==> config.mk <==
export PLATFORM = asap7
export DESIGN_NAME = cache_mem_bridge
export DESIGN_NICKNAME = d
export VERILOG_FILES = /design/src/rtl/cache_mem_bridge.sv
export SDC_FILE = /design/constraint.sdc
export NUM_CORES = 1
export LEC_CHECK = 0
export BUFFER_PORTS_ARGS = -buffer_cell BUFx2_ASAP7_75t_R
export CAP_MARGIN = 10
export CORE_ASPECT_RATIO = 1.1
export CORE_UTILIZATION = 45
export CORNER = BC
export CTS_BUF_LIST = BUFx8_ASAP7_75t_R
export DETAILED_ROUTE_END_ITERATION = 12
export GPL_TIMING_DRIVEN = 0
export HOLD_SLACK_MARGIN = 5.0
export PLACE_DENSITY_LB_ADDON = 0.15
export SKIP_CTS_REPAIR_TIMING = 1
export SYNTH_ARGS = -nofsm -noshare
export SYNTH_HDL_FRONTEND = slang
export SYNTH_SLANG_ARGS = --single-unit
==> constraint.sdc <==
# times in ps, capacitances in fF
create_clock -name clk -period 330 [get_ports clk]
set_input_delay 82.5 -clock clk [delete_from_list [all_inputs] [get_ports clk]]
set_output_delay 82.5 -clock clk [all_outputs]
set_load 0.5 [all_outputs]
==> src/rtl/cache_mem_bridge.sv <==
// Bridges the cache refill/writeback port onto the word-wide SRAM-like memory bus,
// splitting line transactions into single-word requests behind a one-line write buffer.
module cache_mem_bridge #(
  parameter int BYTES_PER_LINE  = 16,
  parameter int WORDS_PER_LINE  = BYTES_PER_LINE / 4,
  parameter int MAX_OUTSTANDING = 2
) (
  input  logic                        clk,
  input  logic                        reset,
  input  logic                        rd_req,
  input  logic [31:0]                 rd_addr,
  input  logic [1:0]                  rd_size,
  input  logic                        rd_burst,
  output logic                        rd_rdy,
  output logic                        ret_valid,
  output logic                        ret_last,
  output logic [31:0]                 ret_data,
  input  logic                        wr_req,
  input  logic [31:0]                 wr_addr,
  input  logic [3:0]                  wr_strb,
  input  logic [1:0]                  wr_size,
  input  logic                        wr_burst,
  input  logic [BYTES_PER_LINE*8-1:0] wr_data,
  output logic                        wr_rdy,
  output logic                        mem_req,
  output logic                        mem_wr,
  output logic [1:0]                  mem_size,
  output logic [31:0]                 mem_addr,
  output logic [3:0]                  mem_wstrb,
  output logic [31:0]                 mem_wdata,
  input  logic                        mem_addr_ok,
  input  logic                        mem_data_ok,
  input  logic [31:0]                 mem_rdata
);

  localparam int IW  = $clog2(WORDS_PER_LINE);
  localparam int CW  = IW + 1;
  localparam int OW  = $clog2(MAX_OUTSTANDING) + 1;
  localparam int OFF = IW + 2;
  localparam logic [CW-1:0] LINE_CNT = CW'(WORDS_PER_LINE);
  localparam logic [OW-1:0] OUT_MAX  = OW'(MAX_OUTSTANDING);

  typedef enum logic [1:0] {BUS_IDLE, BUS_READ, BUS_WRITE} bus_state_t;

  bus_state_t state, next_state;

  logic                        wr_full;
  logic [31:0]                 wa_q;
  logic [3:0]                  ws_q;
  logic [1:0]                  wsz_q;
  logic                        wb_q;
  logic [BYTES_PER_LINE*8-1:0] wd_q;
  logic [31:0]                 ra_q;
  logic [1:0]                  rsz_q;
  logic                        rb_q;

  logic [CW-1:0] issue_cnt, ack_cnt, total;
  logic [OW-1:0] outstanding;
  logic [IW-1:0] word_idx;
  logic          rd_accept, wr_accept, active_burst, issue, ack, last_ack;

  assign rd_rdy       = ~reset & (state == BUS_IDLE) & ~wr_full & ~wr_req;
  assign wr_rdy       = ~wr_full;
  assign rd_accept    = rd_req & rd_rdy;
  assign wr_accept    = wr_req & ~wr_full;
  assign active_burst = (state == BUS_WRITE) ? wb_q : rb_q;
  assign total        = active_burst ? LINE_CNT : CW'(1);
  assign word_idx     = issue_cnt[IW-1:0];
  assign mem_req      = (state != BUS_IDLE) & (issue_cnt != total) & (outstanding != OUT_MAX);
  assign issue        = mem_req & mem_addr_ok;
  // A response with nothing in flight is not ours to count.
  assign ack          = mem_data_ok & (outstanding != '0) & (state != BUS_IDLE);
  assign last_ack     = ack & (ack_cnt == total - CW'(1));
  assign ret_valid    = (state == BUS_READ) & ack;
  assign ret_last     = ret_valid & last_ack;
  assign ret_data     = mem_rdata;

  always_ff @(posedge clk) begin
    if (reset) state <= BUS_IDLE;
    else       state <= next_state;
  end

  // Reads only start with an empty buffer; a write caught behind a read waits in the buffer.
  always_comb begin
    next_state = state;
    case (state)
      BUS_IDLE: begin
        if (rd_accept)                 next_state = BUS_READ;
        else if (wr_full || wr_accept) next_state = BUS_WRITE;
      end
      BUS_READ:  if (last_ack) next_state = BUS_IDLE;
      BUS_WRITE: if (last_ack) next_state = BUS_IDLE;
      default:   next_state = BUS_IDLE;
    endcase
  end

  always_comb begin
    mem_wr    = 1'b0;
    mem_addr  = ra_q;
    mem_size  = rsz_q;
    mem_wstrb = 4'b0000;
    mem_wdata = 32'h0;
    if (state == BUS_WRITE) begin
      mem_wr    = 1'b1;
      mem_addr  = wb_q ? {wa_q[31:OFF], word_idx, 2'b00} : wa_q;
      mem_size  = wb_q ? 2'b10 : wsz_q;
      mem_wstrb = wb_q ? 4'b1111 : ws_q;
      mem_wdata = wb_q ? wd_q[{word_idx, 5'b00000} +: 32] : wd_q[31:0];
    end else if (rb_q) begin
      mem_addr  = {ra_q[31:OFF], word_idx, 2'b00};
      mem_size  = 2'b10;
    end
  end

  always_ff @(posedge clk) begin
    if (reset) begin
      issue_cnt   <= '0;
      ack_cnt     <= '0;
      outstanding <= '0;
    end else if (last_ack) begin
      issue_cnt   <= '0;
      ack_cnt     <= '0;
      outstanding <= '0;
    end else begin
      if (issue) issue_cnt <= issue_cnt + CW'(1);
      if (ack)   ack_cnt   <= ack_cnt + CW'(1);
      if (issue && !ack)      outstanding <= outstanding + OW'(1);
      else if (!issue && ack) outstanding <= outstanding - OW'(1);
    end
  end

  always_ff @(posedge clk) begin
    if (reset)                                wr_full <= 1'b0;
    else if (wr_accept)                       wr_full <= 1'b1;
    else if (state == BUS_WRITE && last_ack)  wr_full <= 1'b0;
  end

  always_ff @(posedge clk) begin
    if (wr_accept) begin
      wa_q  <= wr_addr;
      ws_q  <= wr_strb;
      wsz_q <= wr_size;
      wb_q  <= wr_burst;
      wd_q  <= wr_data;
    end
    if (rd_accept) begin
      ra_q  <= rd_addr;
      rsz_q <= rd_size;
      rb_q  <= rd_burst;
    end
  end

endmodule

==> results of run 1 <==
## synth_stat cells
cell        n  area, um2
OA22x2     22      3.208
OAI21x1     2     0.2333
AND5x1      1     0.1166
AOI21x1    33      3.849
OA21x2     17      1.735
AND4x1      1     0.1021
INVx3       1    0.07290
BUFx2     110      8.019
NOR2x1    203      17.76
AND3x1     37      3.237
NAND2x1    13      1.137
BUFx6f      2     0.2916
INVx2       1    0.05832
BUFx4f      1     0.1166
OR4x2       1     0.1166
AO21x1    247      21.61
AO32x1      3     0.3499
INVx1      15     0.6561
XOR2x2      1     0.1604
NOR3x1      2     0.3208
AND2x4      1     0.1458
AND2x2     62      5.424
OAI22x1    22      3.208
AOI211x1   10      1.750
OR3x1      10     0.8748
OA211x2     2     0.2333
OR4x1       2     0.2041
XNOR2x1     2     0.3499
DFFHQNx1  213      62.11
BUFx3       4     0.3499
AO22x1     11      1.443
XNOR2x2     2     0.3208
## where the power goes
| part | total (mW) | internal [mW] | switching, mW |
|---|---|---|---|
| clock | 0.825 | 0.461 | 0.364 |
| combinational | 0.797 | 0.452 | 0.345 |
| sequential | 1.34 | 1.21 | 0.127 |
| total | 2.96 | 2.12 | 0.835 |
## state kept, by name, summed over array words and instances, names as in the netlist, 2 cells and up
register	flops
wd_q	128
ra_q	32
wa_q	32
ws_q	4
ack_cnt	3
issue_cnt	3
outstanding	2
rsz_q	2
state	2
wsz_q	2
## routing by layer
layer	up-vias	track usage, %	routed length (um)
M4	212	5.842	525
M5	2	4.061	226
M7	-	0	1
M3	701	22.80	1736
M6	2	0	0
M2	5630	24.55	1310
M1	4239	-	-
## placed cells by master, fill, tap and decap left out, types with 3 or more instances in the layout
master      n
AO21x1    247
AOI211x1   10
AND3x1     37
AND2x2     62
OA21x2     17
BUFx4f      7
AO32x1      3
INVx1      22
OAI22x1    22
DFFHQNx1  212
NOR2x1    203
INVx2       7
OA22x2     22
NAND2x1    12
INVx3       3
BUFx2     410
BUFx6f      5
BUFx8      33
AO22x1     11
BUFx3      12
AOI21x1    33
OR3x1      10
## logic make-up after synthesis
group / after synthesis
XOR/XNOR: 5
AND/OR/NAND/NOR: 333
flip-flops: 213
buffers and inverters: 134
AO/OA/AOI/OAI: 369
## how the worst min path moves through the flow
stage,to,cells past startpoint
global route,ra_q[20],2
finish,ra_q[17],2
floorplan,ra_q[22],2
CTS,wa_q[24],2
detailed placement,ra_q[22],2
global placement,ra_q[22],2
## cell type report
type / instances / area share, %
multi-input combinational: 707 / 38.96
sequential: 213 / 35.62
timing repair buffer: 319 / 13.36
buffer: 117 / 5.568
clock buffer: 33 / 3.310
tap: 136 / 2.274
inverter: 17 / 0.4765
clock inverter: 15 / 0.4347
==> flow_metrics.tcl, run 1 <==
set metrics [dict create \
    status "finished, final reports clean" \
    cts_max_path_buffers 3 \
    r2r-end "outstanding[1]" \
    die_w_um 18.79 \
    leakage_nw 102.7 \
    htree_num_levels 1 \
    slew_violations 0 \
    r2r_start "wb_q" \
    fillCellCount 1761 \
    power_density_nw_per_um2 16950 \
    grt_pass1_wl_um 5551 \
    placed_area_um2 166.5 \
    startpoint "issue_cnt[0]" \
    crit_buf_inv 3 \
    wirelength_um 3801 \
    grt_usage_pct 11.65 \
    timing.final.ws_setup_ps 6.215 \
    final-setup-viol-count 0 \
    grt_pass1_vias 10770 \
    fin_area_um2 174.4 \
    via_per_inst 6.927 \
    vias 10790 \
    cp.arrival_ps 241 \
    crit_fanout 10 \
    synthAdderAreaFrac_pct 0 \
    fin_crit_ps 323.8 \
    areaGrowthSynthToFinish_pct 24.97 \
    max-vdd-ir-drop_v 0.004012 \
    utilization_pct 56.75 \
    crit_end "mem_wdata[12]" \
    fin_crit_sh_pct 98.12 \
    netlist_instances 1054 \
    coreArea_um2 307.3 \
    cp.required_ps 248 \
    r2r_setup_slack_ps 124 \
    numClockSinks 213 \
    io_pins 348 \
    crit_top_cell "AND2x2" \
    final_layout_size_suffix_gt1_share_pct 41.45 \
    numCtsBuffers 26 \
    synth_area_um2 139.6 \
    grt_max_degree 13 \
    hp-start "rd_addr[17]" \
    synth-compound-area-share_pct 26.95 \
    postRouteAntennaNets 0 \
    tightest_slew_ps 54.80 \
    max_stage_delay_ps 49 \
    path_depth 8 \
    endpoint_kind "output pin" \
    dp_hpwl_um 2946 \
    dp_slack_ps 38.30 \
    first_pass_iters 4 \
    wire_per_inst_um 2.441 \
    clk_latency_ps 61 \
    dp_cells 1505 \
    port_buffers 315 \
    fp.dieArea_um2 384.7 \
    seq_area_frac_synth_pct 44.50 \
    worstRegToRegCells 7 \
    synth_simple_gate_area_share_pct 21.09 \
    slew_headroom_pct 82.88 \
    avgSynthCellArea_um2 0.1324 \
    place_congestion 0.5670 \
    clk_pin_slew_ps 12 \
    rsz0062_at_grt "yes" \
    grt_overflow 0 \
    synth_comb_area_leader "compound AO/OA/AOI/OAI gates" \
    cts_tree "built" \
    finClkSkew_ps 2.938 \
    fp.dieH_um 20.47 \
    start_kind "flip-flop" \
    crit_type "reg -> out" \
    seq_area_um2 62.13 \
    finalPower_mw 2.957 \
    drt_iter0_drc 179 \
    hold_viol 0 \
    ys_seq_elements 213 \
    cpMaxStageDelayCell "DFFHQNx2" \
    fin_hold_ws_ps 32.45 \
    min_path_type "in -> reg" \
    yosysWarnings 1 \
    setup_tns_ps 0 \
    multi_input_area_um2 67.94 \
    start_util_pct 45.41 \
    num_rows 68 \
    layout.cells.non_filler 1557 \
    ctsRootBufferMaster "BUFx8" \
    synthesis.nets 1294 \
    maxCapViolations 0 \
    diodes 0 \
    path_cells "BUFx6f -> BUFx12f -> AND2x2 -> AO21x1 -> OA22x2 -> OAI22x1 -> AND2x2 -> BUFx2" \
    ys_types 32 \
    finalNetCount 1641 \
    synth-xor-area-share_pct 0.5955 \
    crit_family "compound AO/OA/AOI/OAI gates" \
    drc_errors 0 \
    fmax_ghz 3.088 \
]
Power figures use the tool's default switching activity.
==> run 2: changes to the inputs <==
- CORE_UTILIZATION: 45 -> 58
- MAX_ROUTING_LAYER: unset -> M5
==> run 2 against run 1 <==
Net effect: maximum frequency hardly changed; largest cell class unchanged; worst setup slack hardly changed; sequential power hardly changed; worst hold slack better by 0.69 ps.
==> flow_metrics.tcl, run 2 (synthesis gave the netlist of run 1 again) <==
set metrics [dict create \
    status "finished, final reports clean" \
    postRouteAntennaNets 0 \
    top_register "wd_q" \
    hp-start "wr_data[83]" \
    maxCapViolations 0 \
    fp.dieH_um 18.27 \
    numClockSinks 213 \
    grt_pass1_vias 10550 \
    crit_fanout 10 \
    numCtsBuffers 24 \
    reg_top3 "wd_q x128, ra_q x32, wa_q x32" \
    crit_type "reg -> out" \
    max_stage_delay_ps 45 \
    drt_iter0_drc 185 \
    slew_headroom_pct 83.26 \
    cp.arrival_ps 241 \
    crit_buf_inv 3 \
    startpoint "issue_cnt[0]" \
    slew_violations 0 \
    finClkSkew_ps 2.840 \
    fmax_ghz 3.088 \
    leakage_nw 102.0 \
    clk_latency_ps 61 \
    place_congestion 0.6351 \
    fp.dieArea_um2 306.7 \
    min_path_type "in -> reg" \
    drc_errors 0 \
    seq_area_um2 62.11 \
    htree_num_levels 1 \
    layout_commonest_cell "BUFx2" \
    dp_hpwl_um 2799 \
    cts_max_path_buffers 3 \
    wire_per_inst_um 2.329 \
    cp.required_ps 248 \
    fin_crit_ps 323.8 \
    coreArea_um2 234.8 \
    r2r_start "wb_q" \
    grt_max_degree 13 \
    start_util_pct 59.43 \
    finalNetCount 1638 \
    grt_usage_pct 17.86 \
    final_cell_mix "409 x BUFx2, 247 x AO21x1, 213 x DFFHQNx1" \
    via_per_inst 7.018 \
    tightest_slew_ps 53.58 \
    setup_tns_ps 0 \
    multi_input_area_um2 67.94 \
    ctsRootBufferMaster "BUFx8" \
    max-vdd-ir-drop_v 0.007500 \
    num_rows 59 \
    die_w_um 16.79 \
    port_buffers 315 \
    final_layout_size_suffix_gt1_share_pct 41.23 \
    utilization_pct 73.76 \
    path_cells "BUFx6f -> BUFx6f -> AND2x2 -> AO21x1 -> OA22x2 -> OAI22x1 -> AND2x2 -> BUFx2" \
    diodes 0 \
    vias 10750 \
    areaGrowthSynthToFinish_pct 24.12 \
    start_kind "flip-flop" \
    io_pins 348 \
    power_density_nw_per_um2 16930 \
    fin_crit_sh_pct 98.13 \
    largest_register_ffs 128 \
    wirelength_um 3568 \
    grt_overflow 0 \
    hold_viol 0 \
    cts_tree "built" \
    finalPower_mw 2.932 \
    endpoint_kind "output pin" \
    grt_pass1_wl_um 5435 \
    timing.final.ws_setup_ps 6.168 \
    rsz0062_at_grt "yes" \
    cpMaxStageDelayCell "DFFHQNx1" \
    clk_pin_slew_ps 13 \
    final-setup-viol-count 0 \
    first_pass_iters 4 \
    crit_family "buffers and inverters" \
    fillCellCount 1309 \
    dp_slack_ps 37.65 \
]
## run 2: changes by cell type in the layout (fill, tap and decap cells not counted), sizes merged
cell,change
BUF,-1
INV,-6
## run 2: layout make-up
type                       instances  share of cell area [%]
inverter                          17                  0.4798
clock inverter                     9                  0.2441
sequential                       213                   35.86
buffer                           117                   5.471
timing repair buffer             318                   13.41
clock buffer                      33                   3.333
tap                              118                   1.986
multi-input combinational        707                   39.22
## run 2: through the flow
stage	hold WS [ps]	cells	cell area, um2
after floorplan	45.41	1054	139.6
after global placement	46.36	1487	166.0
after detailed placement	46.22	1487	166.0
after CTS	30.87	1529	172.2
after global routing	30.41	1532	173.2
final	33.13	1532	173.2
## run 2: path summary, 6_finish.rpt
kind	end	slack, ps	cells after the start
setup reg to reg	outstanding[1]	125	7
hold reg to reg	ra_q[22]	47	2
hold / removal	wd_q[83]	33	2
setup / recovery	mem_wdata[12]	6	8
## run 2: metal layers
layer  global-route usage [%]  wire length (um)  vias up
M4                      5.700               451      237
M6                          -                 0        0
M5                      5.305               228        0
M1                          -                 -     4229
M7                          -                 0        -
M3                      28.09              1704      770
M2                      27.99              1183     5516
## run 2: worst reg2reg max path, stage by stage, from the launching register on
cell	delay, ps
DFFHQNx1	39
BUFx6f	16
INVx2	11
OR3x1	26
AND5x1	24
OR4x2	43
OA211x2	27
OA21x2	17
## run 2: power breakdown
group,internal [mW],switching [mW]
Combinational,0.449,0.342
Clock,0.455,0.348
Sequential,1.21,0.128
Total,2.11,0.819
==> run 3: changes to the inputs <==
- ABC_CLOCK_PERIOD_IN_PS: unset -> 330
- CORE_MARGIN: unset -> 1
- CORE_UTILIZATION: 58 -> 57
- CTS_BUF_LIST: BUFx8_ASAP7_75t_R -> unset
==> run 3 against run 2 <==
Net effect: total power grew 0.45%; final cell count grew 1.1%; die area grew 1.6%; non-clock buffer count grew 12; first-iteration DRC count grew 3.2%; critical path type unchanged; highest routed layer unchanged; critical endpoint is now mem_wdata[16]; sequential share of layout area shrank 0.62 points; global-route usage shrank 0.15 points; worst setup slack lost 0.29 ps.
==> flow_metrics.tcl, run 3 (synthesis gave the netlist of run 1 again) <==
set metrics [dict create \
    port_buffers 315 \
    layout_commonest_cell "BUFx2" \
    cp.arrival_ps 242 \
    start_util_pct 58.01 \
    fin_area_um2 176.3 \
    hold_viol 0 \
    diodes 0 \
    clk_latency_ps 70 \
    startpoint "issue_cnt[0]" \
    endpoint_kind "output pin" \
    leakage_nw 106.5 \
    slew_headroom_pct 83.37 \
    clk_pin_slew_ps 14 \
    dr_wl_m3_um 1732 \
    final_layout_size_suffix_gt1_share_pct 42.62 \
    cts_tree "built" \
    slew_violations 0 \
    reg_top3 "wd_q x128, ra_q x32, wa_q x32" \
    num_rows 60 \
    crit_end "mem_wdata[16]" \
    crit_fanout 10 \
    finalPower_mw 2.945 \
    tightest_slew_ps 53.21 \
    dp_hpwl_um 2784 \
    postRouteAntennaNets 0 \
    holdPathStages 2 \
    first_pass_iters 4 \
    power_density_nw_per_um2 16710 \
    areaGrowthSynthToFinish_pct 26.32 \
    crit_type "reg -> out" \
    coreArea_um2 240.6 \
    vias 10980 \
    io_pins 348 \
    wirelength_um 3682 \
    grt_max_degree 12 \
    final_cell_mix "404 x BUFx2, 246 x AO21x1, 213 x DFFHQNx1" \
    max-vdd-ir-drop_v 0.006938 \
    finalNetCount 1651 \
    die_w_um 16.92 \
    cp.required_ps 248 \
    largest_register_ffs 128 \
    numCtsBuffers 25 \
    fin_crit_sh_pct 98.22 \
    grt_usage_pct 17.71 \
    fp.dieH_um 18.41 \
    ctsRootBufferMaster "BUFx4" \
    fin_hold_ws_ps 23.34 \
    via_per_inst 7.087 \
    dp_cells 1489 \
    grt_pass1_vias 10680 \
    rsz0062_at_grt "yes" \
    r2r-end "outstanding[1]" \
    wirelength_m2_um 1179 \
    cts_max_path_buffers 3 \
    numClockSinks 213 \
    status "finished, final reports clean" \
    layout.cells.non_filler 1549 \
    dr.max_layer_used "M5" \
    top_register "wd_q" \
    place_congestion 0.6666 \
    fillCellCount 1333 \
    fp.dieArea_um2 311.5 \
    maxCapViolations 0 \
    r2r_setup_slack_ps 124 \
    wire_per_inst_um 2.377 \
    min_path_type "in -> reg" \
    htree_num_levels 1 \
    grt_pass1_wl_um 5440 \
    finClkSkew_ps 4.199 \
    start_kind "flip-flop" \
    drt_iter0_drc 191 \
    fin_crit_ps 324.1 \
    final-setup-viol-count 0 \
    fmax_ghz 3.085 \
    wl_m4_um 540 \
    drc_errors 0 \
    utilization_pct 73.28 \
    r2r_start "rb_q" \
    grt_overflow 0 \
    worstRegToRegCells 6 \
    placed_area_um2 166.0 \
]
-- run 3: layout make-up --
cell class	count	area [um2]	share of cell area, %
Timing Repair Buffer	331	24.83	14.08
Tap cell	120	3.499	1.985
Clock buffer	45	6.007	3.407
Sequential cell	213	62.11	35.23
Multi-Input combinational cell	707	68.50	38.86
Inverter	17	0.9040	0.5128
Buffer	116	10.44	5.922
-- run 3: worst max-delay path, cell delays in order (launching register included) --
cell and delay [ps]:
DFFHQNx1 41, BUFx3 21, INVx6 12, NAND2x2 12
BUFx6f 18, OA22x2 21, OAI22x1 10, AND2x2 19
BUFx2 13
-- run 3: metrics by stage --
stage | setup slack [ps] | TNS (ps)
after floorplan | 74.75 | 0
after detailed placement | 35.81 | 0
after global placement | 36.39 | 0
final | 5.878 | 0
after CTS | -40.62 | -1940
after global routing | -4.202 | -38.18
-- run 3: worst min-delay path by stage --
stage	startpoint	end
after global routing	wr_data[89]	wd_q[89]
final	rd_addr[17]	ra_q[17]
after CTS	rd_addr[14]	ra_q[14]
after detailed placement	ra_q[22]	ra_q[22]
after global placement	ra_q[22]	ra_q[22]
after floorplan	ra_q[22]	ra_q[22]
-- run 3: per-layer routing --
layer	vias up	GRT usage (%)
M7	-	-
M1	4258	-
M5	0	4.893
M3	856	27.51
M2	5622	27.63
M4	242	6.666
M6	0	-
-- run 3: report_power, final --
group / leakage [nW] / switching, mW / total [mW] / internal [mW]
clock: 4.84 / 0.351 / 0.781 / 0.429
sequential: 33.1 / 0.129 / 1.34 / 1.21
combinational: 68.5 / 0.350 / 0.827 / 0.477
